**src/rtl/npc_pkg.sv**
```systemverilog
// Shared types and constants for the NPC multi-cycle execution sequencer.
package npc_pkg;

  typedef enum logic [2:0] {
    StFetch,
    StIwait,
    StDecode,
    StExec,
    StMem,
    StWb,
    StHalt,
    StErr
  } state_e;

  localparam logic [31:0] RESET_PC_DEFAULT = 32'h8000_0000;

endpackage

```
**src/rtl/npc_seq_watchdog.sv**
```systemverilog
// Wait-cycle counter: cleared on entry to a memory wait, flags expiry at TIMEOUT-1 cycles.
module npc_seq_watchdog #(
  parameter int unsigned TIMEOUT = 1024
) (
  input  logic clk_i,
  input  logic rst_ni,
  input  logic clr_i,
  input  logic en_i,
  output logic expired_o
);

  localparam int unsigned CntW = (TIMEOUT > 2) ? $clog2(TIMEOUT) : 1;
  localparam logic [CntW-1:0] Limit = CntW'(TIMEOUT - 1);

  logic [CntW-1:0] cnt_q, cnt_d;

  always_ff @(posedge clk_i or negedge rst_ni) begin
    if (!rst_ni) begin
      cnt_q <= '0;
    end else begin
      cnt_q <= cnt_d;
    end
  end

  // Saturate at the limit so a stalled wait keeps reporting expiry.
  always_comb begin
    cnt_d = cnt_q;
    if (clr_i) begin
      cnt_d = '0;
    end else if (en_i && (cnt_q != Limit)) begin
      cnt_d = cnt_q + 1'b1;
    end
  end

  assign expired_o = (cnt_q == Limit);

endmodule

```
**src/rtl/npc_exec_sequencer.sv**
```systemverilog
// Multi-cycle instruction sequencer: owns the PC and steps fetch/decode/exec/mem/write-back,
// with a response watchdog and terminal halt/error states.
module npc_exec_sequencer
  import npc_pkg::*;
#(
  parameter int unsigned          PC_WIDTH  = 32,
  parameter logic [PC_WIDTH-1:0]  RESET_PC  = PC_WIDTH'(RESET_PC_DEFAULT),
  parameter int unsigned          CNT_WIDTH = 32,
  parameter int unsigned          TIMEOUT   = 1024
) (
  input  logic                 clk,
  input  logic                 rst,
  output logic                 ifu_req_valid,
  input  logic                 ifu_req_ready,
  output logic [PC_WIDTH-1:0]  ifu_req_addr,
  input  logic                 ifu_rsp_valid,
  output logic                 ifu_rsp_ready,
  input  logic [31:0]          ifu_rsp_inst,
  output logic [31:0]          inst,
  input  logic                 idu_is_mem,
  input  logic                 idu_is_ebreak,
  input  logic [PC_WIDTH-1:0]  exu_next_pc,
  output logic                 exu_en,
  output logic                 lsu_req_valid,
  input  logic                 lsu_req_ready,
  input  logic                 lsu_rsp_valid,
  output logic                 rf_wen_gate,
  output logic [PC_WIDTH-1:0]  pc,
  output logic [CNT_WIDTH-1:0] retired,
  output logic                 halted,
  output logic                 error
);

  state_e                 state_q, state_d;
  logic [PC_WIDTH-1:0]    pc_q, pc_d;
  logic [PC_WIDTH-1:0]    npc_q, npc_d;
  logic [31:0]            inst_q, inst_d;
  logic [CNT_WIDTH-1:0]   retired_q, retired_d;
  logic                   lsu_acc_q, lsu_acc_d;
  logic                   wd_clr, wd_en, wd_expired;

  npc_seq_watchdog #(
    .TIMEOUT (TIMEOUT)
  ) u_watchdog (
    .clk_i     (clk),
    .rst_ni    (rst),
    .clr_i     (wd_clr),
    .en_i      (wd_en),
    .expired_o (wd_expired)
  );

  always_ff @(posedge clk or negedge rst) begin
    if (!rst) begin
      state_q   <= StFetch;
      pc_q      <= RESET_PC;
      npc_q     <= RESET_PC;
      inst_q    <= '0;
      retired_q <= '0;
      lsu_acc_q <= 1'b0;
    end else begin
      state_q   <= state_d;
      pc_q      <= pc_d;
      npc_q     <= npc_d;
      inst_q    <= inst_d;
      retired_q <= retired_d;
      lsu_acc_q <= lsu_acc_d;
    end
  end

  always_comb begin
    state_d   = state_q;
    pc_d      = pc_q;
    npc_d     = npc_q;
    inst_d    = inst_q;
    retired_d = retired_q;
    lsu_acc_d = 1'b0;
    wd_clr    = 1'b0;
    wd_en     = 1'b0;
    case (state_q)
      StFetch: begin
        if (ifu_req_ready) begin
          state_d = StIwait;
          wd_clr  = 1'b1;
        end
      end
      StIwait: begin
        wd_en = 1'b1;
        // A response in the expiry cycle still wins over the timeout.
        if (ifu_rsp_valid) begin
          inst_d  = ifu_rsp_inst;
          state_d = StDecode;
        end else if (wd_expired) begin
          state_d = StErr;
        end
      end
      StDecode: state_d = StExec;
      StExec: begin
        npc_d = exu_next_pc;
        if (idu_is_ebreak) begin
          state_d = StHalt;
        end else if (exu_next_pc[1:0] != 2'b00) begin
          state_d = StErr;
        end else if (idu_is_mem) begin
          state_d = StMem;
        end else begin
          state_d = StWb;
        end
      end
      StMem: begin
        if (!lsu_acc_q) begin
          // Responses in the acceptance cycle are not taken.
          lsu_acc_d = lsu_req_ready;
          wd_clr    = lsu_req_ready;
        end else begin
          lsu_acc_d = 1'b1;
          wd_en     = 1'b1;
          if (lsu_rsp_valid) begin
            lsu_acc_d = 1'b0;
            state_d   = StWb;
          end else if (wd_expired) begin
            lsu_acc_d = 1'b0;
            state_d   = StErr;
          end
        end
      end
      StWb: begin
        pc_d      = npc_q;
        retired_d = retired_q + 1'b1;
        state_d   = StFetch;
      end
      StHalt, StErr: ;
      default: state_d = StErr;
    endcase
  end

  // Reset forces FETCH, so the fetch request is qualified by rst to stay low during reset.
  always_comb begin
    ifu_req_valid = rst && (state_q == StFetch);
    ifu_rsp_ready = (state_q == StIwait);
    exu_en        = (state_q == StExec);
    lsu_req_valid = (state_q == StMem) && !lsu_acc_q;
    rf_wen_gate   = (state_q == StWb);
    halted        = (state_q == StHalt);
    error         = (state_q == StErr);
  end

  assign ifu_req_addr = pc_q;
  assign pc           = pc_q;
  assign inst         = inst_q;
  assign retired      = retired_q;

endmodule

```
**config.mk**
```make
export PLATFORM = asap7
export DESIGN_NAME = npc_exec_sequencer
export DESIGN_NICKNAME = d
export VERILOG_FILES = /design/src/rtl/npc_pkg.sv /design/src/rtl/npc_seq_watchdog.sv /design/src/rtl/npc_exec_sequencer.sv
export SDC_FILE = /design/constraint.sdc
export NUM_CORES = 1
export LEC_CHECK = 0
export ABC_CLOCK_PERIOD_IN_PS = 240
export BUFFER_PORTS_ARGS = -buffer_cell BUFx2_ASAP7_75t_R
export CAP_MARGIN = 30
export CORE_MARGIN = 1.2
export CORE_UTILIZATION = 25
export CORNER = BC
export DETAILED_ROUTE_END_ITERATION = 8
export PLACE_DENSITY_LB_ADDON = 0.05
export SETUP_SLACK_MARGIN = 20.0
export SLEW_MARGIN = 5
export SYNTH_ARGS = -nofsm -noshare
export SYNTH_HDL_FRONTEND = slang
export SYNTH_SLANG_ARGS = --single-unit
```
**constraint.sdc**
```tcl
# times in ps, capacitances in fF
create_clock -name clk -period 240 [get_ports clk]
set_input_delay 24 -clock clk [delete_from_list [all_inputs] [get_ports clk]]
set_output_delay 24 -clock clk [all_outputs]
set_load 0.5 [all_outputs]
```
==> results of run 1 <==
-- cells by family after synthesis --
group                  share of synthesized area [%]
AO/OA/AOI/OAI                                  13.67
XOR/XNOR                                       4.980
buffers and inverters                          9.184
flip-flops                                     55.05
other                                        0.04473
AND/OR/NAND/NOR                                17.07
-- worst max-delay path by stage --
stage | start | end | slack, ps
floorplan | retired[12]$_DFFE_PN0P_ | retired[24]$_DFFE_PN0P_ | 20
global placement | retired[15]$_DFFE_PN0P_ | retired[25]$_DFFE_PN0P_ | 19
detailed placement | retired[15]$_DFFE_PN0P_ | retired[27]$_DFFE_PN0P_ | 16
CTS | state_q[1]$_DFFE_PN0P_ | exu_en | 10
global route | state_q[1]$_DFFE_PN0P_ | exu_en | 18
finish | retired[0]$_DFFE_PN0P_ | retired[31]$_DFFE_PN0P_ | 25
-- cell usage in the layout, fill, tap and decap left out, types with 2 or more instances in the layout --
master,synthesis,final
BUFx2,57,409
DFFASRHQNx1,142,142
TIEHIx1,1,142
INVx1,107,106
AO21x1,72,72
NOR2x1,70,70
BUFx3,0,50
NAND2x1,39,39
OA21x2,39,39
XNOR2x2,26,26
OR3x1,25,24
BUFx10,0,16
OR4x1,13,12
OAI21x1,10,10
OR5x1,9,9
AND3x1,9,7
AND2x2,7,6
BUFx6f,1,6
AOI211x1,5,5
OR2x2,4,4
OR4x2,3,4
XNOR2x1,4,4
BUFx8,0,4
AOI21x1,3,3
OA211x2,3,3
BUFx12,0,3
AND3x4,0,2
AND4x1,2,2
BUFx4,0,2
INVx4,0,2
-- timing repair --
action | CTS | global route
resized for setup | 10 | 4
hold buffers | 200 | 1
pin swaps | 1 | 5
cloned | 0 | 1
setup endpoints to repair | 13 | 7
setup buffers | 7 | 21
hold endpoints to repair | 184 | 1
-- area by class of cell --
type	count	area, sq um
repair buffers	465	35.33
inverters	107	4.695
fillers	2044	238.4
clock buffers	27	4.986
flip-flops and latches	142	53.83
tie cells	142	6.211
multi-input cells	347	35.25
clock inverters	3	0.2479
well taps	144	4.199
-- where the power goes --
part | internal [mW] | switching, mW | leakage [nW]
clock network | 0.574 | 0.350 | 4.81
logic | 1.30 | 0.920 | 50.6
registers | 1.30 | 0.223 | 15.9
-- stage by stage --
step                worst slack, ps  utilization (%)  total power, mW  area (sq um)  hold slack, ps
detailed placement            16.45            31.76            3.319         121.7           39.03
finish                        25.21            37.78            4.666         144.8           5.023
CTS                           10.49            37.21            4.622         142.6          0.7030
floorplan                     20.29                -            2.811         104.0          -1.792
global route                  17.88            37.78            4.872         144.8           1.301
global placement              19.34            31.76            3.317         121.7           38.88
-- registers in the layout, summed over array words and instances, names as in the netlist --
signal and flops:
u_watchdog.cnt_q 10, state_q 3, lsu_acc_q 1, inst 32
ifu_req_addr 32, npc_q 32, retired 32
-- routing by layer --
metal | wire [microns] | vias up
M3 | 1127 | 314
M7 | 0 | -
M5 | 133 | 0
M1 | - | 3039
M2 | 1027 | 4207
M4 | 173 | 137
M6 | 0 | 0
-- critical path, stage by stage, from the launching register on --
cell	delay, ps
DFFASRHQNx1	50
OR3x1	24
OR4x1	34
OR4x2	42
OR5x1	39
XNOR2x1	10
==> metrics.txt, run 1 <==
status complete, no violations; initial detailed-routing violation count 80; ys async rst share 100.0%; register-to-register setup slack 25 ps; CP required 288 ps; Final Cycle Share 89.50%; Rows 72; antenna-violating nets left 0; CTS tree done; CTS root buf BUFx4; largest cells by area after synthesis DFFASRHQNx1, AO21x1, NOR2x1; Die Y 22.18 microns; Worst Max-Slew Pin Slew 133.3 ps; DR vias/cell 5.590; CP Capture Type flip-flop; clock sink total 142; core area 383.2 sq um; critical setup path kind flip-flop to flip-flop; prevailing post-synth register cell DFFASRHQNx1; CP max FO 7; PD cells 32240 nW/um^2; Leak 71.35 nW; most common cell in the netlist DFFASRHQNx1; final setup vio count 0; clock latency on the worst-skew pair 63 ps; via count 7697; Slew headroom 58.34%; area grow syn2layout 48.02%; Final Instance Count excl. Fillers 1377; reg2reg end retired[31]$_DFFE_PN0P_; PortBufs 206; M4 GRT Util 2.223%; RSZ-0062 raised after global routing yes; Hold Crit Class primary input to flip-flop; reg2reg path depth 5; clk_skew 3.761 ps; layout cell share with drive strength beyond 1 47.36%; Hold Violations, Final 0; IO Pins 207; post-route DRC violation count 0; CTS clk-pin slew, worst paths 12 ps; GR Util M3 11.48%; top cell type's share of synthesized area 55.05%; max-slew violation count 0; ANT cells 0; largest net degree at the start of global routing 65; synthesis warning total 1; CTS buffer count 17; RePlAce Congestion 0.5328; CP startpoint kind flip-flop; full die area 491.8 sq um; wire per inst 1.788 microns; vias in the first global route 7257; Synth Instances 655; Yosys top cell by area DFFASRHQNx1; Netlist cell types 27; GR Overflow Total 0; post-synthesis sequential area ratio 55.05%; GRT busiest layer M2; Inst Count DP 1117; R2R Path Start retired[0]$_DFFE_PN0P_; worst vdd ir 6.784 mV; HPWL after DPL 1.776 mm; H-tree depth 4; global routing M2 resource utilization 13.67%; Die Width 22.18 microns; worst hold stages 5; Max Cap Viol 0; sink of the worst hold path state_q[2]$_DFFE_PN0P_; first drt pass iteration count 4; arrival time worst endpoint 263 ps; Period minus WS final 214.8 ps; flops & latches, synth 142; setup TNS 0 ps; first-pass GRT wire length 3.730 mm; syn_area_per_cell 0.1493 sq um; Synth Cell Area 97.79 sq um; maximum clock rate 4656 MHz; synth cell count leaders DFFASRHQNx1, INVx1, AO21x1; hold path start ifu_rsp_valid; final wirelength 2.462 mm; Final #Nets 1294; GRT Total Usage 6.047%; clock tree buffer depth 2; Starting Density 25.52%
No activity file was read; power rests on OpenSTA's default activity.
==> run 2: changes to the inputs <==
Settings changed: BUFFER_PORTS_ARGS -buffer_cell BUFx2_ASAP7_75t_R to -buffer_cell BUFx4_ASAP7_75t_R.
==> run 2 against run 1 <==
Net effect: combinational power rose by 4%; non-clock buffer count fell by 15; die area did not move; clock-buffer cell count fell by 2; total power rose by 2.4%; wire length rose by 1.1%; critical endpoint is now rf_wen_gate; sequential power barely moved; worst setup slack got worse by 1.0 ps; cell area rose by 3.6%; clock power rose by 2%; largest cell class unchanged; sequential share of layout area fell by 1.3 points.
==> metrics.txt, run 2 (synthesis gave the netlist of run 1 again) <==
GRT Total Usage 6.216%; GR Overflow Total 0; Period minus WS final 215.8 ps; RSZ-0062 raised after global routing yes; critical setup path kind flip-flop to primary output; initial detailed-routing violation count 88; CP max FO 12; post-route DRC violation count 0; CTS buffer count 17; crit-path cells BUFx4f -> AND3x4 -> BUFx12f -> BUFx4; Starting Density 25.52%; setup TNS 0 ps; area grow syn2layout 53.42%; wire per inst 1.825 microns; DR vias/cell 5.652; layout cell share with drive strength beyond 1 46.89%; maximum clock rate 4634 MHz; largest net degree at the start of global routing 54; Rows 72; Max Cap Viol 0; sw frac 31.02%; H-tree depth 4; # fillers 2020; Slew headroom 66.40%; clk_skew 3.606 ps; PortBufs 206; worst stage delay on the critical path 44 ps; full die area 491.8 sq um; final wirelength 2.489 mm; first-pass GRT wire length 3.817 mm; via count 7709; Clk pwr share 19.7%; CP startpoint kind flip-flop; max-slew violation count 0; arrival time worst endpoint 192 ps; clock tree buffer depth 2; final setup vio count 0; Leak 78.00 nW; antenna-violating nets left 0; CTS tree done; Logic pwr share 48.3%; core area 383.2 sq um; Final Cycle Share 89.91%; Final #Nets 1279; Net Sw Power 1.481 mW; Hold Violations, Final 0; Hold Crit Class primary input to flip-flop; Int Pwr 3.295 mW; ANT cells 0; most common cell after layout, fill and taps aside BUFx4; IO Pins 207; Die Width 22.18 microns; Worst Max-Slew Pin Slew 107.5 ps; first drt pass iteration count 4; Place WS 19.88 ps; clock sink total 142; PD cells 31840 nW/um^2; CP required 216 ps; slack of the critical path 24.21 ps; HPWL after DPL 1.819 mm; worst vdd ir 6.911 mV; vias in the first global route 7251; CTS root buf BUFx4; Critical-path top delay cell DFFASRHQNx1; PnR Total Power 4.777 mW; RePlAce Congestion 0.5343; end-of-flow core utilization 39.16%; status complete, no violations; commonest non-fill, non-tap cells in the layout BUFx4, BUFx2, DFFASRHQNx1, TIEHIx1, INVx1; CTS clk-pin slew, worst paths 12 ps; CP Capture Type primary output; Die Y 22.18 microns; clock latency on the worst-skew pair 63 ps; Flop pwr share 32.0%
[run 2: layout make-up]
type	instances	area, sq um	area share [%]
clock buffers	25	4.841	3.226
tie cells	142	6.211	4.140
flip-flops and latches	142	53.83	35.88
multi-input cells	347	35.31	23.54
repair buffers	450	40.36	26.90
inverters	107	4.709	3.139
well taps	144	4.199	2.799
clock inverters	7	0.5686	0.3790
[run 2: power by group through the flow]
stage	clock network [mW]	logic [mW]	registers (mW)
floorplan	0	1.28	1.53
global placement	0	2.01	1.55
detailed placement	0	2.01	1.55
CTS	0.968	2.27	1.53
global route	0.996	2.43	1.55
finish	0.942	2.31	1.53
[run 2: routing by layer]
metal	part of all wire (%)	wire, microns	GRT usage (%)
M2	42	1038	13.93
M3	46	1139	11.90
M4	7.0	173	2.326
M5	5.5	138	2.413
M6	0	0	0
M7	0	0	0
[run 2: stage by stage]
step           area [sq um]  cells  hold WS, ps
2_1_floorplan         104.0    796       -1.792
3_3_place_gp          127.9   1117        37.46
3_5_place_dp          127.9   1117        36.54
4_1_cts               147.8   1340      0.02792
5_1_grt               150.0   1364       0.3559
6_report              150.0   1364        3.973
[run 2: worst paths after layout]
| path | from | to | slack (ps) | cells past startpoint |
|---|---|---|---|---|
| setup / recovery | state_q[1]$_DFFE_PN0P_ | rf_wen_gate | 24 | 4 |
| hold / removal | exu_next_pc[24] | npc_q[24]$_DFFE_PN0P_ | 4 | 4 |
| setup reg to reg | retired[0]$_DFFE_PN0P_ | retired[31]$_DFFE_PN0P_ | 26 | 5 |
| hold reg to reg | retired[31]$_DFFE_PN0P_ | retired[31]$_DFFE_PN0P_ | 42 | 2 |
| max in group asynchronous | rst | ifu_req_addr[31]$_DFFE_PN1P_ | 165 | 4 |
| min in group asynchronous | rst | retired[13]$_DFFE_PN0P_ | 13 | 4 |
[run 2: critical path, delay by kind of cell, from the launching register on]
| kind | cells | cell delay, ps |
|---|---|---|
| simple gates | 1 | 26 |
| buf+inv | 3 | 55 |
| flops | 1 | 44 |
[run 2: repair_timing]
item                                   CTS  global route
setup endpoints to repair                7            23
pin swaps                                2             8
endpoints found under the hold margin   97            11
setup buffers                            9            13
hold buffers                           182            11
gates resized for setup                 12             5
cloned                                   0             0
==> run 3: changes to the inputs <==
Settings changed: ABC_AREA set to 1, ABC_CLOCK_PERIOD_IN_PS 240 to 270, SYNTH_HIERARCHICAL set to 1, SYNTH_MINIMUM_KEEP_SIZE set to 0.
Clock period 240 ps to 270 ps, I/O delays scaled along.
==> run 3 against run 2 <==
Net effect: total power fell by 17%; cell count rose by 5.7%; die area rose by 10%; sequential share of layout area fell by 1.5 points; critical path type unchanged; largest power group unchanged.
==> metrics.txt, run 3 <==
reg2reg end u_watchdog/cnt_q[4]$_DFFE_PN0P_; first-pass GRT wire length 4.236 mm; status complete, no violations; sink of the worst hold path npc_q[6]$_DFFE_PN0P_; via count 8028; Yosys top cell by area DFFASRHQNx1; M4 routed WL 261 microns; RePlAce Congestion 0.5233; top cell type's share of synthesized area 49.29%; antenna-violating nets left 0; Inst Count DP 1230; clock tree buffer depth 2; Final Cycle Share 90.06%; commonest non-fill, non-tap cells in the layout BUFx4, BUFx2, DFFASRHQNx1, TIEHIx1, NOR2x1; R2R Path Start state_q[0]$_DFFE_PN0P_; dpl cell area 137.1 sq um; worst hold stages 4; setup TNS 0 ps; Period minus WS final 243.2 ps; IO Pins 207; prevailing post-synth register cell DFFASRHQNx1; flops & latches, synth 142; Synth Cell Area 109.2 sq um; area grow syn2layout 43.37%; largest net degree at the start of global routing 82; vias in the first global route 7773; CTS root buf BUFx4; post-synthesis sequential area ratio 49.29%; clock sink total 142; clk_skew 7.708 ps; Logic pwr share 45.5%; Synth Instances 778; Final Cell Area 156.6 sq um; core area 427.7 sq um; CP Capture Type primary output; GRT Total Usage 6.393%; CP startpoint kind flip-flop; M3 routed WL 1.229 mm; Netlist cell types 31; HPWL after DPL 2.012 mm; CTS buffer count 17; Routed M2 length 1.129 mm; GR Overflow Total 0; Die Y 23.30 microns; most common cell in the netlist DFFASRHQNx1; RSZ-0062 raised after global routing yes; full die area 542.9 sq um; Final #Nets 1349; PD cells 25420 nW/um^2; Leak 76.66 nW; Clk pwr share 22.4%; layout cell share with drive strength beyond 1 38.37%; maximum clock rate 4112 MHz; Hold Violations, Final 0; initial detailed-routing violation count 151; Die Width 23.30 microns; Int Pwr 2.682 mW; Flop pwr share 32.1%; ANT cells 0; clock latency on the worst-skew pair 69 ps; synthesis warning total 33; arrival time worst endpoint 216 ps; final wirelength 2.733 mm; hold path start exu_next_pc[6]; most common cell after layout, fill and taps aside BUFx4; PnR Total Power 3.980 mW; Slew headroom 65.22%; CP required 243 ps; largest cells by area after synthesis DFFASRHQNx1, NOR2x1, AO21x1; final setup vio count 0; worst vdd ir 6.813 mV; ys async rst share 100.0%; reg2reg path depth 9; post-route DRC violation count 0; critical setup path kind flip-flop to primary output; Net Sw Power 1.299 mW; Starting Density 25.54%; CTS tree done; Worst Max-Slew Pin Slew 111.3 ps; slack of the critical path 26.83 ps; register-to-register setup slack 35 ps; H-tree depth 4; first drt pass iteration count 4; max-slew violation count 0; wire per inst 1.895 microns; DR vias/cell 5.567; PortBufs 206; sw frac 32.63%; syn_area_per_cell 0.1404 sq um; CTS clk-pin slew, worst paths 11 ps; Rows 76; Place WS 39.91 ps; Max Cap Viol 0; CP max FO 33; Final Instance Count excl. Fillers 1442; synth cell count leaders DFFASRHQNx1, NOR2x1, INVx1; Hold Crit Class primary input to flip-flop
[run 3: cell count changes after synthesis, sizes merged, moves of 6 or more]
cell	change
AND3	+31
AO21	+30
AOI21	+6
INV	+28
NAND2	+13
NAND3	+20
NOR2	+74
OA21	-35
OR3	-25
OR4	-14
OR5	-9
XNOR2	-30
XOR2	+28
[run 3: timing repair]
item                       in CTS  in global routing
gates resized for setup         6                  1
pin swaps                       0                  2
hold endpoints to repair       93                  5
setup buffers                   0                  9
hold buffers                  165                  5
setup endpoints to repair       1                  3
[run 3: power groups by stage]
| stage | Sequential, mW | Clock (mW) | Combinational [mW] |
|---|---|---|---|
| final | 1.28 | 0.890 | 1.81 |
| after global routing | 1.29 | 0.942 | 1.92 |
| after CTS | 1.28 | 0.911 | 1.81 |
| after detailed placement | 1.29 | 0 | 1.65 |
| after global placement | 1.29 | 0 | 1.65 |
| after floorplan | 1.28 | 0 | 1.12 |
[run 3: cell type report]
cell class / count / area (sq um)
Multi-Input combinational cell: 438 / 44.26
Clock buffer: 27 / 5.263
Tie cell: 142 / 6.211
Tap cell: 152 / 4.432
Fill cell: 2163 / 271.1
Sequential cell: 142 / 53.83
Inverter: 135 / 6.065
Timing Repair Buffer: 401 / 36.07
Clock inverter: 5 / 0.4520
[run 3: metrics by stage]
step | hold WS, ps | utilization, %
after floorplan | 1.208 | -
after global placement | 32.04 | 32.06
after detailed placement | 31.71 | 32.06
after CTS | 0.1397 | 36.24
after global routing | 0.1006 | 36.61
final | 7.254 | 36.61
[run 3: critical path: stages (launching register included)]
cell	delay, ps
DFFASRHQNx1	43
BUFx3	22
AND3x4	24
BUFx10	20
BUFx4	28
[run 3: logic make-up (layout without fill, tap and decap cells)]
kind of cell	Yosys count	after routing	synth area share [%]
buf+inv	196	568	10.27
simple gates	278	278	24.86
xor+xnor	28	28	4.112
compound gates	132	132	11.40
other cells	2	142	0.08010
flops	142	142	49.29
[run 3: routing by layer]
metal	track usage, %	part of all wire [%]
M7	0	0
M6	0	0
M5	2.407	4.1
M4	3.666	9.5
M3	11.55	45
M2	14.04	41
[run 3: worst max path at each step]
stage | from | end | slack, ps | depth (start not counted)
global placement | state_q[0]$_DFFE_PN0P_ | u_watchdog/cnt_q[4]$_DFFE_PN0P_ | 39 | 9
floorplan | state_q[1]$_DFFE_PN0P_ | u_watchdog/cnt_q[0]$_DFFE_PN0P_ | 26 | 8
global route | state_q[2]$_DFFE_PN0P_ | ifu_rsp_ready | 12 | 4
CTS | state_q[2]$_DFFE_PN0P_ | rf_wen_gate | 21 | 5
detailed placement | state_q[0]$_DFFE_PN0P_ | u_watchdog/cnt_q[4]$_DFFE_PN0P_ | 40 | 9
finish | state_q[2]$_DFFE_PN0P_ | ifu_rsp_ready | 27 | 4
